<file path="src/rtl/pwm_pkg.sv">
`default_nettype none
// ============================================================================
//  Module   : pwm_pkg
//  Purpose  : Shared constants and the threshold-select helper for the
//             pwm_clock_divider block.
//  Contents : MODE_HALF / MODE_DUTY channel mode encodings, MAX_WIDTH,
//             wide_t, threshold_sel()
//  Revision : 1.0 - initial release
// ============================================================================
package pwm_pkg;

   // Channel mode encodings
   localparam logic MODE_HALF = 1'b0;   // threshold = period / 2
   localparam logic MODE_DUTY = 1'b1;   // threshold = explicit duty value

   // Widest counter the helper supports; instances must use WIDTH <= MAX_WIDTH.
   localparam int MAX_WIDTH = 64;

   typedef logic [MAX_WIDTH-1:0] wide_t;

   // High-time threshold for one channel. The half-period case truncates, so an
   // odd period is biased low (P=5 -> 2 high, 3 low).
   function automatic wide_t threshold_sel(input logic mode,
                                           input wide_t duty,
                                           input wide_t period);
      return (mode == MODE_DUTY) ? duty : (period >> 1);
   endfunction

endpackage
`default_nettype wire

</file>
<file path="src/rtl/pwm_clock_divider_if.sv">
`default_nettype none
// ============================================================================
//  Module   : pwm_clock_divider_if
//  Purpose  : Control/status bundle for pwm_clock_divider.
//  Signals  : enable, load, period_in, duty_in, mode_in  (master -> slave)
//             q, tick, pending                           (slave -> master)
//  Modports : master (controller / testbench), slave (divider)
//  Revision : 1.0 - initial release
// ============================================================================
interface pwm_clock_divider_if #(
   parameter int WIDTH    = 32,
   parameter int CHANNELS = 2
);
   logic                      enable;
   logic                      load;
   logic [WIDTH-1:0]          period_in;
   logic [CHANNELS*WIDTH-1:0] duty_in;
   logic [CHANNELS-1:0]       mode_in;
   logic [CHANNELS-1:0]       q;
   logic                      tick;
   logic                      pending;

   modport master (
      output enable, load, period_in, duty_in, mode_in,
      input  q, tick, pending
   );

   modport slave (
      input  enable, load, period_in, duty_in, mode_in,
      output q, tick, pending
   );
endinterface
`default_nettype wire

</file>
<file path="src/rtl/pwm_compare_channel.sv">
`default_nettype none
// ============================================================================
//  Module   : pwm_compare_channel
//  Purpose  : One PWM output: compares the shared period count against the
//             channel threshold and registers the result.
//  Ports    : clock, reset_n        clock / async active-low reset
//             enable                1 = update q, 0 = hold q
//             count, period         shared counter and active period
//             threshold, mode       explicit duty and channel mode
//             q                     registered PWM output (lags count by 1)
//  Revision : 1.0 - initial release
// ============================================================================
module pwm_compare_channel
   import pwm_pkg::*;
#(
   parameter int WIDTH = 32
) (
   input  wire logic             clock,
   input  wire logic             reset_n,
   input  wire logic             enable,
   input  wire logic [WIDTH-1:0] count,
   input  wire logic [WIDTH-1:0] period,
   input  wire logic [WIDTH-1:0] threshold,
   input  wire logic             mode,
   output logic                  q
);

   logic [WIDTH-1:0] w_thr;

   assign w_thr = WIDTH'(threshold_sel(mode, wide_t'(threshold), wide_t'(period)));

   // Since count never exceeds period-1, a threshold >= period keeps q high
   // and a zero threshold keeps it low without extra logic.
   always_ff @(posedge clock or negedge reset_n) begin
      if (!reset_n) begin
         q <= 1'b0;
      end else if (period == '0) begin
         q <= 1'b0;
      end else if (enable) begin
         q <= (count < w_thr);
      end
   end

endmodule
`default_nettype wire

</file>
<file path="src/rtl/pwm_clock_divider.sv">
`default_nettype none
// ============================================================================
//  Module   : pwm_clock_divider
//  Purpose  : Clock divider / multi-channel PWM generator. A shared
//             free-running period counter feeds CHANNELS comparators. New
//             period/duty/mode values are held in a shadow set and applied
//             only at a period wrap (or immediately when not counting).
//  Ports    : clock    system clock, rising edge
//             reset_n  asynchronous active-low reset
//             bus      pwm_clock_divider_if.slave
//                      (enable, load, period_in, duty_in, mode_in,
//                       q, tick, pending)
//  Params   : WIDTH    counter/period/duty width (<= pwm_pkg::MAX_WIDTH)
//             CHANNELS number of PWM outputs (1..8)
//  Revision : 1.0 - initial release
// ============================================================================
module pwm_clock_divider
   import pwm_pkg::*;
#(
   parameter int WIDTH    = 32,
   parameter int CHANNELS = 2
) (
   input  wire logic         clock,
   input  wire logic         reset_n,
   pwm_clock_divider_if.slave bus
);

   logic [WIDTH-1:0]          r_count;
   logic [WIDTH-1:0]          r_act_period;
   logic [CHANNELS*WIDTH-1:0] r_act_duty;
   logic [CHANNELS-1:0]       r_act_mode;
   logic [WIDTH-1:0]          r_sh_period;
   logic [CHANNELS*WIDTH-1:0] r_sh_duty;
   logic [CHANNELS-1:0]       r_sh_mode;
   logic                      r_pending;
   logic                      r_tick;

   logic                      w_running;
   logic                      w_wrap;
   logic [CHANNELS-1:0]       w_q;

   assign w_running = bus.enable && (r_act_period != '0);
   assign w_wrap    = w_running && (r_count == (r_act_period - WIDTH'(1)));

   always_ff @(posedge clock or negedge reset_n) begin
      if (!reset_n) begin
         r_count      <= '0;
         r_act_period <= '0;
         r_act_duty   <= '0;
         r_act_mode   <= {CHANNELS{MODE_HALF}};
         r_sh_period  <= '0;
         r_sh_duty    <= '0;
         r_sh_mode    <= {CHANNELS{MODE_HALF}};
         r_pending    <= 1'b0;
         r_tick       <= 1'b0;
      end else begin
         // Paused or halted cycles can never wrap, so tick drops to 0 there.
         r_tick <= w_wrap;

         if (w_running) begin
            if (w_wrap) begin
               r_count <= '0;
               if (bus.load) begin
                  // Load coinciding with the wrap bypasses the shadow.
                  r_act_period <= bus.period_in;
                  r_act_duty   <= bus.duty_in;
                  r_act_mode   <= bus.mode_in;
                  r_sh_period  <= bus.period_in;
                  r_sh_duty    <= bus.duty_in;
                  r_sh_mode    <= bus.mode_in;
                  r_pending    <= 1'b0;
               end else if (r_pending) begin
                  r_act_period <= r_sh_period;
                  r_act_duty   <= r_sh_duty;
                  r_act_mode   <= r_sh_mode;
                  r_pending    <= 1'b0;
               end
            end else begin
               r_count <= r_count + WIDTH'(1);
               if (bus.load) begin
                  r_sh_period <= bus.period_in;
                  r_sh_duty   <= bus.duty_in;
                  r_sh_mode   <= bus.mode_in;
                  r_pending   <= 1'b1;
               end
            end
         end else begin
            // Not counting: no wrap will come, so a captured shadow is applied
            // on the following cycle and the counter restarts from zero.
            if (bus.load) begin
               r_sh_period <= bus.period_in;
               r_sh_duty   <= bus.duty_in;
               r_sh_mode   <= bus.mode_in;
               r_pending   <= 1'b1;
            end else if (r_pending) begin
               r_act_period <= r_sh_period;
               r_act_duty   <= r_sh_duty;
               r_act_mode   <= r_sh_mode;
               r_pending    <= 1'b0;
               r_count      <= '0;
            end else if (r_act_period == '0) begin
               r_count <= '0;
            end
         end
      end
   end

   generate
      for (genvar i = 0; i < CHANNELS; i++) begin : g_channel
         pwm_compare_channel #(
            .WIDTH (WIDTH)
         ) u_channel (
            .clock     (clock),
            .reset_n   (reset_n),
            .enable    (bus.enable),
            .count     (r_count),
            .period    (r_act_period),
            .threshold (r_act_duty[i*WIDTH +: WIDTH]),
            .mode      (r_act_mode[i]),
            .q         (w_q[i])
         );
      end
   endgenerate

   assign bus.q       = w_q;
   assign bus.tick    = r_tick;
   assign bus.pending = r_pending;

endmodule
`default_nettype wire
</file>
<file path="src/flat_wrapper.sv">
// flat-port wrapper written by rule: the top's interface ports become plain ports
module pwm_clock_divider_flat import pwm_pkg::*;
#(
   parameter int WIDTH    = 32,
   parameter int CHANNELS = 2
)
  (clock, reset_n, bus_enable, bus_load, bus_period_in, bus_duty_in, bus_mode_in, bus_q, bus_tick, bus_pending);
  pwm_clock_divider_if #(.WIDTH(WIDTH), .CHANNELS(CHANNELS)) bus_i ();
  input  wire logic clock;
  input  wire logic reset_n;
  input wire logic [$bits(bus_i.enable)-1:0] bus_enable;
  input wire logic [$bits(bus_i.load)-1:0] bus_load;
  input wire logic [$bits(bus_i.period_in)-1:0] bus_period_in;
  input wire logic [$bits(bus_i.duty_in)-1:0] bus_duty_in;
  input wire logic [$bits(bus_i.mode_in)-1:0] bus_mode_in;
  output wire logic [$bits(bus_i.q)-1:0] bus_q;
  output wire logic [$bits(bus_i.tick)-1:0] bus_tick;
  output wire logic [$bits(bus_i.pending)-1:0] bus_pending;
  assign bus_i.enable = bus_enable;
  assign bus_i.load = bus_load;
  assign bus_i.period_in = bus_period_in;
  assign bus_i.duty_in = bus_duty_in;
  assign bus_i.mode_in = bus_mode_in;
  assign bus_q = bus_i.q;
  assign bus_tick = bus_i.tick;
  assign bus_pending = bus_i.pending;
  pwm_clock_divider #(.WIDTH(WIDTH), .CHANNELS(CHANNELS)) u_core (.clock(clock), .reset_n(reset_n), .bus(bus_i));
endmodule
</file>
<file path="config.mk">
export PLATFORM = asap7
export DESIGN_NAME = pwm_clock_divider_flat
export DESIGN_NICKNAME = d
export VERILOG_FILES = /design/src/rtl/pwm_pkg.sv /design/src/rtl/pwm_clock_divider_if.sv /design/src/rtl/pwm_compare_channel.sv /design/src/rtl/pwm_clock_divider.sv /design/src/flat_wrapper.sv
export SDC_FILE = /design/constraint.sdc
export NUM_CORES = 1
export LEC_CHECK = 0
export BUFFER_PORTS_ARGS = -buffer_cell BUFx2_ASAP7_75t_R
export CAP_MARGIN = 20
export CORE_AREA = 1 1 28.5 28.7
export CORNER = TC
export CTS_CLUSTER_DIAMETER = 50
export DETAILED_ROUTE_END_ITERATION = 8
export DIE_AREA = 0 0 29.5 29.7
export PLACE_DENSITY = 0.54
export SLEW_MARGIN = 30
export SYNTH_ARGS = -nofsm -noshare
export SYNTH_HDL_FRONTEND = slang
export SYNTH_SLANG_ARGS = --single-unit
</file>
<file path="constraint.sdc">
# times in ps, capacitances in fF
create_clock -name clock -period 590 [get_ports clock]
set_input_delay 59 -clock clock [delete_from_list [all_inputs] [get_ports clock]]
set_output_delay 59 -clock clock [all_outputs]
set_load 1 [all_outputs]
</file>
# Word-level counts from Yosys, hierarchy flattened
# Cells that the tools add are included.
# Widths: inputs -> output; s select.
[op_classes]
n_addsub = 2
n_mux = 30
n_lt_le_gt_ge = 2
reduce_logical = 8
n_eq_ne = 4
[ops]
columns = ["op", "n"]
rows = [
  ["$mux 32", 12],
  ["$mux 64", 5],
  ["$lt 32x32->1", 2],
  ["$add 32x1->32 const B", 1],
  ["$eq 32x32->1", 1],
  ["$logic_not 32->1", 1],
  ["$reduce_bool 32->1", 1],
  ["$sub 32x1->32 const B", 1],
  ["$mux 2", 5],
  ["$mux 1", 8],
  ["$reduce_and 2->1", 2],
  ["$ne 3x3->1 const B", 1],
  ["$reduce_bool 3->1", 1],
  ["$logic_and 1x1->1", 2],
  ["$ne 2x1->1 const B", 1],
  ["$ne 2x2->1 const B", 1],
  ["$reduce_bool 2->1", 1],
]
[word_totals]
output_inout_bits = 4
ff_bits = 232
wordCells = 57
input_bits = 102

# Longest topological paths before layout
# Gate-level depths: netlist of run 1.
[logic_depth]
word_depth = 5
ltp_mapped = 15
ltp_nobuf = 9

# Hierarchy
# Synthesis of run 1 repeated with hierarchy kept, for this count alone.
[unflattened]
cells_unflattened = 1837
area_unflattened_um2 = 239.112
[modules_own_cells]
columns = ["module", "seq_area_each_um2", "instances", "area_each_um2", "cells_each"]
rows = [
  ["pwm_clock_divider", 87.188, 1, 198.988, 1453],
  ["pwm_compare_channel", 0.379, 2, 20.062, 192],
]

# Least setup slack after synthesis of run 1
# Ideal clock, no wire load.
[synth_timing]
path_type = "reg-to-reg"
start = "register u_core.r_act_period[15]"
end = "register u_core.r_act_period[25]"
setup_ps = 18.8
path_stages_with_launch = 14
required_ps = 571.2
synth_period_minus_slack_ps = 495.7
arrival_ps = 476.9
setup_slack_ps = 94.3
path_buffers = 4
cell_sequence = "DFFASRHQNx1 AND4x1 BUFx2 AND3x1 AND4x1 XNOR2x2 OR5x1 OR5x1 AO21x1 BUFx3 BUFx12f BUFx12f NAND2x1 OA21x2"
[synth_via]
elab_chain_cells = 5
elab_cells_between_ends = 9
classes_between = "add/sub (1); eq/ne (3); mux (1); reduce/logical (4)"
[synth_lines]
columns = ["item", "line", "text"]
rows = [
  ["start, declared", "pwm_clock_divider.sv:29", "logic [WIDTH-1:0] r_act_period;"],
  ["start signal, assigned", "pwm_clock_divider.sv:65", "r_act_period <= bus.period_in;"],
  ["start signal, assigned", "pwm_clock_divider.sv:73", "r_act_period <= r_sh_period;"],
  ["start signal, assigned", "pwm_clock_divider.sv:96", "r_act_period <= r_sh_period;"],
  ["$sub 32x1->32 or $reduce_bool 32->1 (tied branches)", "pwm_clock_divider.sv:43, pwm_clock_divider.sv:42", ""],
  ["$eq 32x32->1 or $logic_and 1x1->1 (tied branches)", "pwm_clock_divider.sv:43, pwm_clock_divider.sv:42", ""],
  ["$logic_and 1x1->1", "pwm_clock_divider.sv:43", "assign w_wrap = w_running && (r_count == (r_act_period - WIDTH'(1)));"],
  ["$ne 2x2->1 (no source line)", "-", ""],
  ["$reduce_and 2->1 (no source line)", "-", ""],
]
# Parallel ways exist; a longest one is shown, timed or not.
# A chain may end at the register's enable or synchronous reset.

# Final worst setup path of run 1
[layout_timing]
start = "register u_core.r_act_period[2]"
end = "register u_core.r_act_duty[28]"
[layout_via]
elab_chain_cells = 5
elab_cells_between_ends = 9
classes_between = "add/sub (1); eq/ne (3); mux (1); reduce/logical (4)"
[layout_lines]
columns = ["item", "line", "text"]
rows = [
  ["$sub 32x1->32 or $reduce_bool 32->1 (tied branches)", "pwm_clock_divider.sv:43, pwm_clock_divider.sv:42", ""],
  ["$eq 32x32->1 or $logic_and 1x1->1 (tied branches)", "pwm_clock_divider.sv:43, pwm_clock_divider.sv:42", ""],
  ["$logic_and 1x1->1", "pwm_clock_divider.sv:43", ""],
  ["$ne 2x2->1 (no source line)", "-", ""],
  ["$reduce_and 2->1 (no source line)", "-", ""],
  ["end signal, assigned", "pwm_clock_divider.sv:66", "r_act_duty <= bus.duty_in;"],
  ["end signal, assigned", "pwm_clock_divider.sv:74", "r_act_duty <= r_sh_duty;"],
  ["end signal, assigned", "pwm_clock_divider.sv:97", "r_act_duty <= r_sh_duty;"],
  ["end, declared", "pwm_clock_divider.sv:30", "logic [CHANNELS*WIDTH-1:0] r_act_duty;"],
]
# Parallel ways exist; a longest one is shown, timed or not.

==> reports/qor.yml, run 1 <==
slew_headroom_pct: 34.33
slowest_stage: "AND4x1"
clock-root-buffer: "BUFx8"
r2r_start: "u_core.r_act_period[2]$_DFFE_PN0P_"
numCtsBuffers: 15
synth_cells: 1690
rsz0062_at_grt: "false"
grt_pass1_wl_mm: 8.392
final-seq-area_um2: 87.95
finalHoldViolCount: 0
drive_above_1_share_pct: 30.28
cp.required_ps: 651
min_path_type: "in2async"
clk_pin_slew_worst_paths_ps: 17
die_area_um2: 876.2
combPwrFrac_pct: 36.3
seqPwrFrac_pct: 37.3
p_leak_uw: 0.1756
avgSynthCellArea_um2: 0.1328
area_growth_syn_to_layout_pct: 14.44
reg2reg_slack_ps: 36
cts_setup_buffers: 0
wire_per_inst_um: 2.357
postCtsHoldBufs: 101
clkLatencyLatePin_ps: 86
p_sw_uw: 498.8
clkPwrFrac_pct: 26.4
mostFrequentLayoutCells: "AO21x1 (238), DFFASRHQNx1 (232), TIEHIx1 (232)"
vias_per_cell: 7.064
pre_cts_ws_ps: 52.94
critical-path-max-stage-delay_ps: 63
start_util_pct: 29.72
grt_max_degree: 100
drv_cap: 0
io_pins: 106
fin_crit_sh_pct: 93.86
worstSetupPathType: "reg2reg"
status: "complete, no violations"
multi_input_area_um2: 117.9
cts_tree: "done"
first_pass_iters: 4
dp_hpwl_mm: 3.912
grtUsageTotal_pct: 7.397
cts_sinks: 232
grt_overflow: 0
core_area_um2: 755.5
r2r_cells: 11
critPathMaxFanout: 46
layout_commonest_cell: "AO21x1"
startpoint_type: "flip-flop"
timing.final.ws_setup_ps: 36.22
slew_violations: 0
synth_seq_area_share_pct: 39.17
drtIter0Drc: 362
dieHeight_um: 29.70
power.density_nw_per_um2: 5487
diodes: 0
path_common_cell: "OR5x1"
tns_ps: 0
num_vias: 16370
ctsResizeCount: 0
syn_area_um2: 224.5
nNetsFinal: 2155
cp-startpoint: "u_core.r_act_period[2]$_DFFE_PN0P_"
synth.distinct_cells: 39
cts_max_level: 1
die-width_um: 29.50
postRouteAntennaNets: 0
ys_ff_latch: 232
tightest_slew_ps: 210.1
fmax_mhz: 1806
worstPathArrival_ps: 615
p_int_uw: 910.8
r2r-end: "u_core.r_act_duty[28]$_DFFE_PN0P_"
ctsLongestPathBuffers: 3
crit_path_cell_trace: "AND4x1 > BUFx3 > AND3x1 > XNOR2x2 > OR4x1 > OR5x1 > OR5x1 > AO21x2 > BUFx6f > NAND2x1 > OA21x2"
num_rows: 102
p_total_uw: 1410
netSwitchingFraction_pct: 35.38
skew_ps: 8.755
grt_pass1_vias: 15150
max-vdd-ir-drop_mv: 2.284
finalCriticalPeriod_ps: 553.8
drt-total-wl_mm: 5.462
drc: 0
gp_congestion: 0.5753
yosysWarnings: 1
setup_viol: 0
fillers: 3649
endpoint_kind: "flip-flop"
portBuffers: 105
[how the worst max path moves through the flow]
stage                                                     end  slack (ps)  cells past startpoint
final                       u_core.r_act_duty[28]$_DFFE_PN0P_          36                     11
after global routing        u_core.r_act_duty[24]$_DFFE_PN0P_          21                     11
after detailed placement    u_core.r_act_duty[28]$_DFFE_PN0P_          53                     10
after global placement      u_core.r_act_duty[29]$_DFFE_PN0P_          54                     10
after CTS                   u_core.r_act_duty[25]$_DFFE_PN0P_          45                     10
after floorplan           u_core.r_act_period[25]$_DFFE_PN0P_          94                     13
[final cells by class]
| type | count | area share, % |
|---|---|---|
| well taps | 256 | 2.905 |
| clock inverters | 4 | 0.2327 |
| clock buffers | 21 | 2.145 |
| multi-input cells | 1169 | 45.90 |
| flip-flops and latches | 232 | 34.23 |
| inverters | 143 | 2.434 |
| tie cells | 232 | 3.950 |
| repair buffers | 260 | 8.206 |
[stage by stage]
step | hold WS [ps] | instance area [um2] | utilization [%] | instances
finish | 6.475 | 256.9 | 34.01 | 2317
global route | 5.007 | 256.9 | 34.01 | 2317
CTS | 5.836 | 256.1 | 33.89 | 2315
detailed placement | 70.72 | 242.6 | 32.11 | 2189
global placement | 70.93 | 242.6 | 32.11 | 2189
floorplan | 37.84 | 234.6 | - | 1921
[cell usage after synthesis]
| master | number | share of area, % |
|---|---|---|
| AOI21x1 | 54 | 2.8 |
| OA222x2 | 2 | 0.16 |
| AOI22x1 | 5 | 0.32 |
| NOR3x1 | 1 | 0.071 |
| BUFx3 | 16 | 0.62 |
| NOR2x1 | 116 | 4.5 |
| AO211x2 | 2 | 0.21 |
| OAI22x1 | 6 | 0.39 |
| BUFx6f | 5 | 0.32 |
| OR4x1 | 22 | 1.0 |
| AND2x2 | 88 | 3.4 |
| OR2x2 | 9 | 0.35 |
| OR5x1 | 19 | 0.99 |
| AND5x1 | 5 | 0.26 |
| AO221x1 | 7 | 0.45 |
| OAI21x1 | 14 | 0.73 |
| NAND2x1 | 132 | 5.1 |
| BUFx2 | 117 | 3.8 |
| AO22x1 | 5 | 0.29 |
| OR3x1 | 124 | 4.8 |
| BUFx4f | 1 | 0.052 |
| XOR2x2 | 19 | 1.4 |
| AO21x1 | 239 | 9.3 |
| INVx1 | 143 | 2.8 |
| DFFASRHQNx1 | 232 | 39 |
| XNOR2x2 | 70 | 5.0 |
| NAND3x1 | 4 | 0.29 |
| OA22x2 | 11 | 0.71 |
| TIEHIx1 | 1 | 0.019 |
| AO31x2 | 1 | 0.10 |
| AND4x1 | 22 | 1.0 |
| AND3x1 | 49 | 1.9 |
| OA21x2 | 113 | 5.1 |
| AND4x2 | 1 | 0.052 |
| BUFx12f | 6 | 0.70 |
| AOI211x1 | 4 | 0.31 |
| AO32x1 | 3 | 0.16 |
| MAJx2 | 13 | 0.76 |
| OA211x2 | 9 | 0.47 |
[routing by layer]
metal	up-vias	GRT usage, %	wire (um)
M5	0	1.477	144
M2	9341	16.78	2105
M6	0	0	0
M3	728	16.40	2918
M4	121	1.028	293
M1	6178	-	-
M7	-	0	0
[sequential cells by signal (all words and copies together) (netlist names)]
register	count
u_core.r_act_period	32
u_core.r_sh_duty	64
u_core.r_sh_mode	2
u_core.bus.tick	1
u_core.r_count	32
u_core.bus.pending	1
u_core.r_act_mode	2
u_core.g_channel.u_channel.q	2
u_core.r_act_duty	64
u_core.r_sh_period	32
[cell families (layout without fill, tap and decap cells)]
group / Yosys count / in the layout / synth area share (%)
adder cells (fa/ha/maj): 13 / 13 / 0.7598
buffers and inverters: 288 / 428 / 8.287
AND/OR/NAND/NOR: 592 / 592 / 23.84
AO/OA/AOI/OAI: 475 / 475 / 21.56
other: 1 / 232 / 0.01948
XOR/XNOR: 89 / 89 / 6.358
flip-flops: 232 / 232 / 39.17
[worst max-delay path, delay by kind of cell, from the launching register on]
kind | cells | cell delay, ps
compound gates | 2 | 75
xor+xnor | 1 | 39
simple gates | 6 | 247
buf+inv | 2 | 88
flops | 1 | 60
[power by group through the flow]
| stage | clock network, uW | logic (uW) | registers [uW] |
|---|---|---|---|
| 2_1_floorplan | 0 | 440 | 506 |
| 3_3_place_gp | 0 | 492 | 534 |
| 3_5_place_dp | 0 | 496 | 534 |
| 4_1_cts | 380 | 510 | 526 |
| 5_1_grt | 392 | 536 | 530 |
| 6_report | 373 | 511 | 526 |
Note: power is estimated with default switching activity, not from simulation.
==> inputs of run 2 (changes only) <==
--- a/config.mk
+++ b/config.mk
@@ -7,13 +7,15 @@
 export LEC_CHECK = 0
 export BUFFER_PORTS_ARGS = -buffer_cell BUFx2_ASAP7_75t_R
 export CAP_MARGIN = 20
-export CORE_AREA = 1 1 28.5 28.7
+export CORE_AREA = 1 1 29.4 29.6
 export CORNER = TC
 export CTS_CLUSTER_DIAMETER = 50
 export DETAILED_ROUTE_END_ITERATION = 8
-export DIE_AREA = 0 0 29.5 29.7
+export DIE_AREA = 0 0 30.4 30.6
 export PLACE_DENSITY = 0.54
 export SLEW_MARGIN = 30
 export SYNTH_ARGS = -nofsm -noshare
 export SYNTH_HDL_FRONTEND = slang
+export SYNTH_HIERARCHICAL = 1
+export SYNTH_MINIMUM_KEEP_SIZE = 0
 export SYNTH_SLANG_ARGS = --single-unit
==> reports/qor.yml, run 2 <==
gp_congestion: 0.6028  # +4.8%
clk_pin_slew_worst_paths_ps: 18  # about the same
grt_max_degree: 105  # +5.0%
finalHoldViolCount: 0  # unchanged
critical-path-max-stage-delay_ps: 78  # +15 ps
drv_cap: 0  # unchanged
startpoint_type: "flip-flop"
p_int_uw: 894.0  # -1.8%
clkPwrFrac_pct: 24.7  # -1.7 points
cts_sinks: 232  # unchanged
synthTopCellsByArea: "DFFASRHQNx1 (37%), AND2x2 (6.4%), AOI22x1 (6.0%), XNOR2x2 (5.3%), INVx1 (5.2%)"
slew_headroom_pct: 31.26  # -3.1 points
max-vdd-ir-drop_mv: 1.825  # -20%
stdcell_area_um2: 273.0  # +6.3%
core_area_um2: 803.7  # +6.4%
endpoint_kind: "flip-flop"
ctsResizeCount: 0  # unchanged
drt-total-wl_mm: 5.852  # +7.1%
power.density_nw_per_um2: 5131  # -6.5%
drive_above_1_share_pct: 33.89  # +3.6 points
skew_ps: 7.512  # -1.243 ps
ctsLongestPathBuffers: 3  # unchanged
fin_cells: 2482  # +7.1%
clkLatencyLatePin_ps: 85  # about the same
synth_top_area_cell: "DFFASRHQNx1"
yosysMostFrequentCell: "INVx1"
worstSetupPathType: "reg2reg"
yosysWarnings: 35  # +34
postRouteAntennaNets: 0  # unchanged
pre_cts_ws_ps: 56.05  # +3.111 ps
ys_ff_latch: 232  # unchanged
fin_crit_sh_pct: 93.16  # -0.70 points
dp_hpwl_mm: 4.311  # +10%
dieHeight_um: 30.60  # +3.0%
dpl_cell_area_um2: 259.1  # +6.8%
cp-startpoint: "u_core/r_act_period[3]$_DFFE_PN0P_"
first_pass_iters: 4  # unchanged
synth-simple-area-share_pct: 23.63  # -0.21 points
start_util_pct: 29.75  # +0.034 points
finalCriticalPeriod_ps: 549.7  # -4.113 ps
synth_cells: 1837  # +8.7%
synthArstFlopShare_pct: 100.0  # unchanged
reg.largest.list: "u_core/r_act_duty x64, u_core/r_sh_duty x64"
netSwitchingFraction_pct: 36.17  # +0.78 points
m3_length_mm: 2.997  # +2.7%
syn_area_um2: 239.1  # +6.5%
status: "complete, no violations"
grt_pass1_vias: 16160  # +6.6%
slowest_stage: "DFFASRHQNx1"
synth_xor_area_share_pct: 7.482  # +1.1 points
diodes: 0  # unchanged
worstPathArrival_ps: 609  # -6 ps
slew_violations: 0  # unchanged
rsz0062_at_grt: "false"
path_common_cell: "BUFx6f"
die_area_um2: 930.2  # +6.2%
fmax_mhz: 1819  # +0.75%
grt_overflow: 0  # unchanged
grt_pass1_wl_mm: 8.932  # +6.4%
m2Wirelength_mm: 2.344  # +11%
synth_compound_area_share_pct: 20.46  # -1.1 points
seqPwrFrac_pct: 36.2  # -1.1 points
synth_common_cells: "INVx1 (284), DFFASRHQNx1 (232), AND2x2 (174)"
crit_path_cell_trace: "AND5x2 > AND4x1 > XNOR2x1 > OAI21x1 > OR5x1 > OR4x1 > OR3x1 > BUFx6f > BUFx6f > AOI22x1"
synth.distinct_cells: 41  # +5.1%
drtIter0Drc: 371  # +2.5%
avgSynthCellArea_um2: 0.1302  # -2.0%
setup_viol: 0  # unchanged
synth_fa_ha_area_share_pct: 2.085  # +1.3 points
layout_commonest_cell: "INVx1"
min_path_type: "in2reg"
p_leak_uw: 0.1893  # +7.8%
r2r_start: "u_core/r_act_period[3]$_DFFE_PN0P_"
drc: 0  # unchanged
cp.required_ps: 649  # -2 ps
clock-root-buffer: "BUFx8"
vias_per_cell: 7.124  # +0.85%
critPathMaxFanout: 28  # -39%
area_growth_syn_to_layout_pct: 14.19
num_rows: 105  # +2.9%
synth_top_cell_area_share_pct: 36.78  # -2.4 points
cts_tree: "done"
synth_seq_area_share_pct: 36.78  # -2.4 points
cts_setup_buffers: 0  # unchanged
combPwrFrac_pct: 39.1  # +2.8 points
cts_max_level: 1  # unchanged
min-delay-start: "bus_duty_in[34]"
tightest_slew_ps: 220.0  # +9.825 ps
dpl.cell_count: 2354  # +7.5%
tns_ps: 0  # unchanged
die-width_um: 30.40  # +3.1%
numCtsBuffers: 15  # unchanged
io_pins: 106  # unchanged
wire_per_inst_um: 2.358  # about the same
grtUsageTotal_pct: 7.416  # +0.018 points
final_util_pct: 33.97  # -0.037 points
mostFrequentLayoutCells: "INVx1 (284), DFFASRHQNx1 (232), TIEHIx1 (232)"
synth_top_flop_cell: "DFFASRHQNx1"
nNetsFinal: 2314  # +7.4%
timing.final.ws_setup_ps: 40.33  # +4.113 ps
portBuffers: 105  # unchanged
p_sw_uw: 506.6  # +1.6%
dr_wl_m4_um: 376  # +28%
synth_comb_area_leader: "simple AND/OR/NAND/NOR gates"
num_vias: 17680  # +8.0%
## run 2: power groups by stage
stage	clock network [uW]	registers (uW)	logic [uW]
2_1_floorplan	0	499	464
3_3_place_gp	0	515	524
3_5_place_dp	0	516	530
4_1_cts	354	508	543
5_1_grt	365	512	573
6_report	347	507	547
## run 2: timing repair
action                                 4_1_cts  5_1_grt
setup endpoints to repair                    0        0
hold buffers                                99        2
endpoints found under the hold margin      108       22
## run 2: per-stage QoR
| step | power (uW) | hold WS, ps |
|---|---|---|
| final | 1401 | 8.993 |
| after global routing | 1449 | 4.492 |
| after CTS | 1405 | 4.205 |
| after detailed placement | 1047 | 72.42 |
| after global placement | 1039 | 72.76 |
| after floorplan | 962.9 | 37.84 |
## run 2: area by class of cell
cell class / count / area, um2
multi-input cells: 1200 / 128.3
tie cells: 232 / 10.15
well taps: 263 / 7.669
fillers: 3847 / 530.7
clock inverters: 7 / 0.5978
flip-flops and latches: 232 / 87.95
clock buffers: 17 / 4.651
inverters: 284 / 12.42
repair buffers: 247 / 21.29
## run 2: cells by family (layout without fill, tap and decap cells)
family                     count (synthesis)  after routing
adders and majority gates                 38             38
and+or+nand+nor                          619            619
AOI/OAI and AO/OA                        432            432
buffers and inverters                    402            555
other                                      3            232
DFF                                      232            232
xor gates and xnor gates                 111            111
## run 2: final timing paths
kind                                                 endpoint  slack [ps]  cells past startpoint
setup / recovery            u_core/r_act_duty[26]$_DFFE_PN0P_          40                     10
hold / removal               u_core/r_sh_duty[34]$_DFFE_PN0P_           9                      3
setup reg to reg            u_core/r_act_duty[26]$_DFFE_PN0P_          40                     10
hold reg to reg              u_core/r_act_duty[4]$_DFFE_PN0P_          72                      2
max in group asynchronous   u_core/r_act_duty[26]$_DFFE_PN0P_         370                      7
min in group asynchronous  u_core/r_sh_period[14]$_DFFE_PN0P_          15                      4
## run 2: worst max-delay path: cells and delay by family, from the launching register on
| family | cells | cell delay, ps |
|---|---|---|
| and+or+nand+nor | 5 | 278 |
| AOI/OAI and AO/OA | 2 | 43 |
| DFF | 1 | 78 |
| xor gates and xnor gates | 1 | 38 |
| buffers and inverters | 2 | 63 |
## run 2: metal layers
layer / track usage [%] / up-vias / part of all wire, %
M5: 1.280 / 0 / 2.3
M2: 17.40 / 10130 / 40
M6: 0 / 0 / 0
M7: 0 / - / 0
M1: - / 6601 / -
M3: 15.88 / 819 / 51
M4: 1.314 / 130 / 6.4
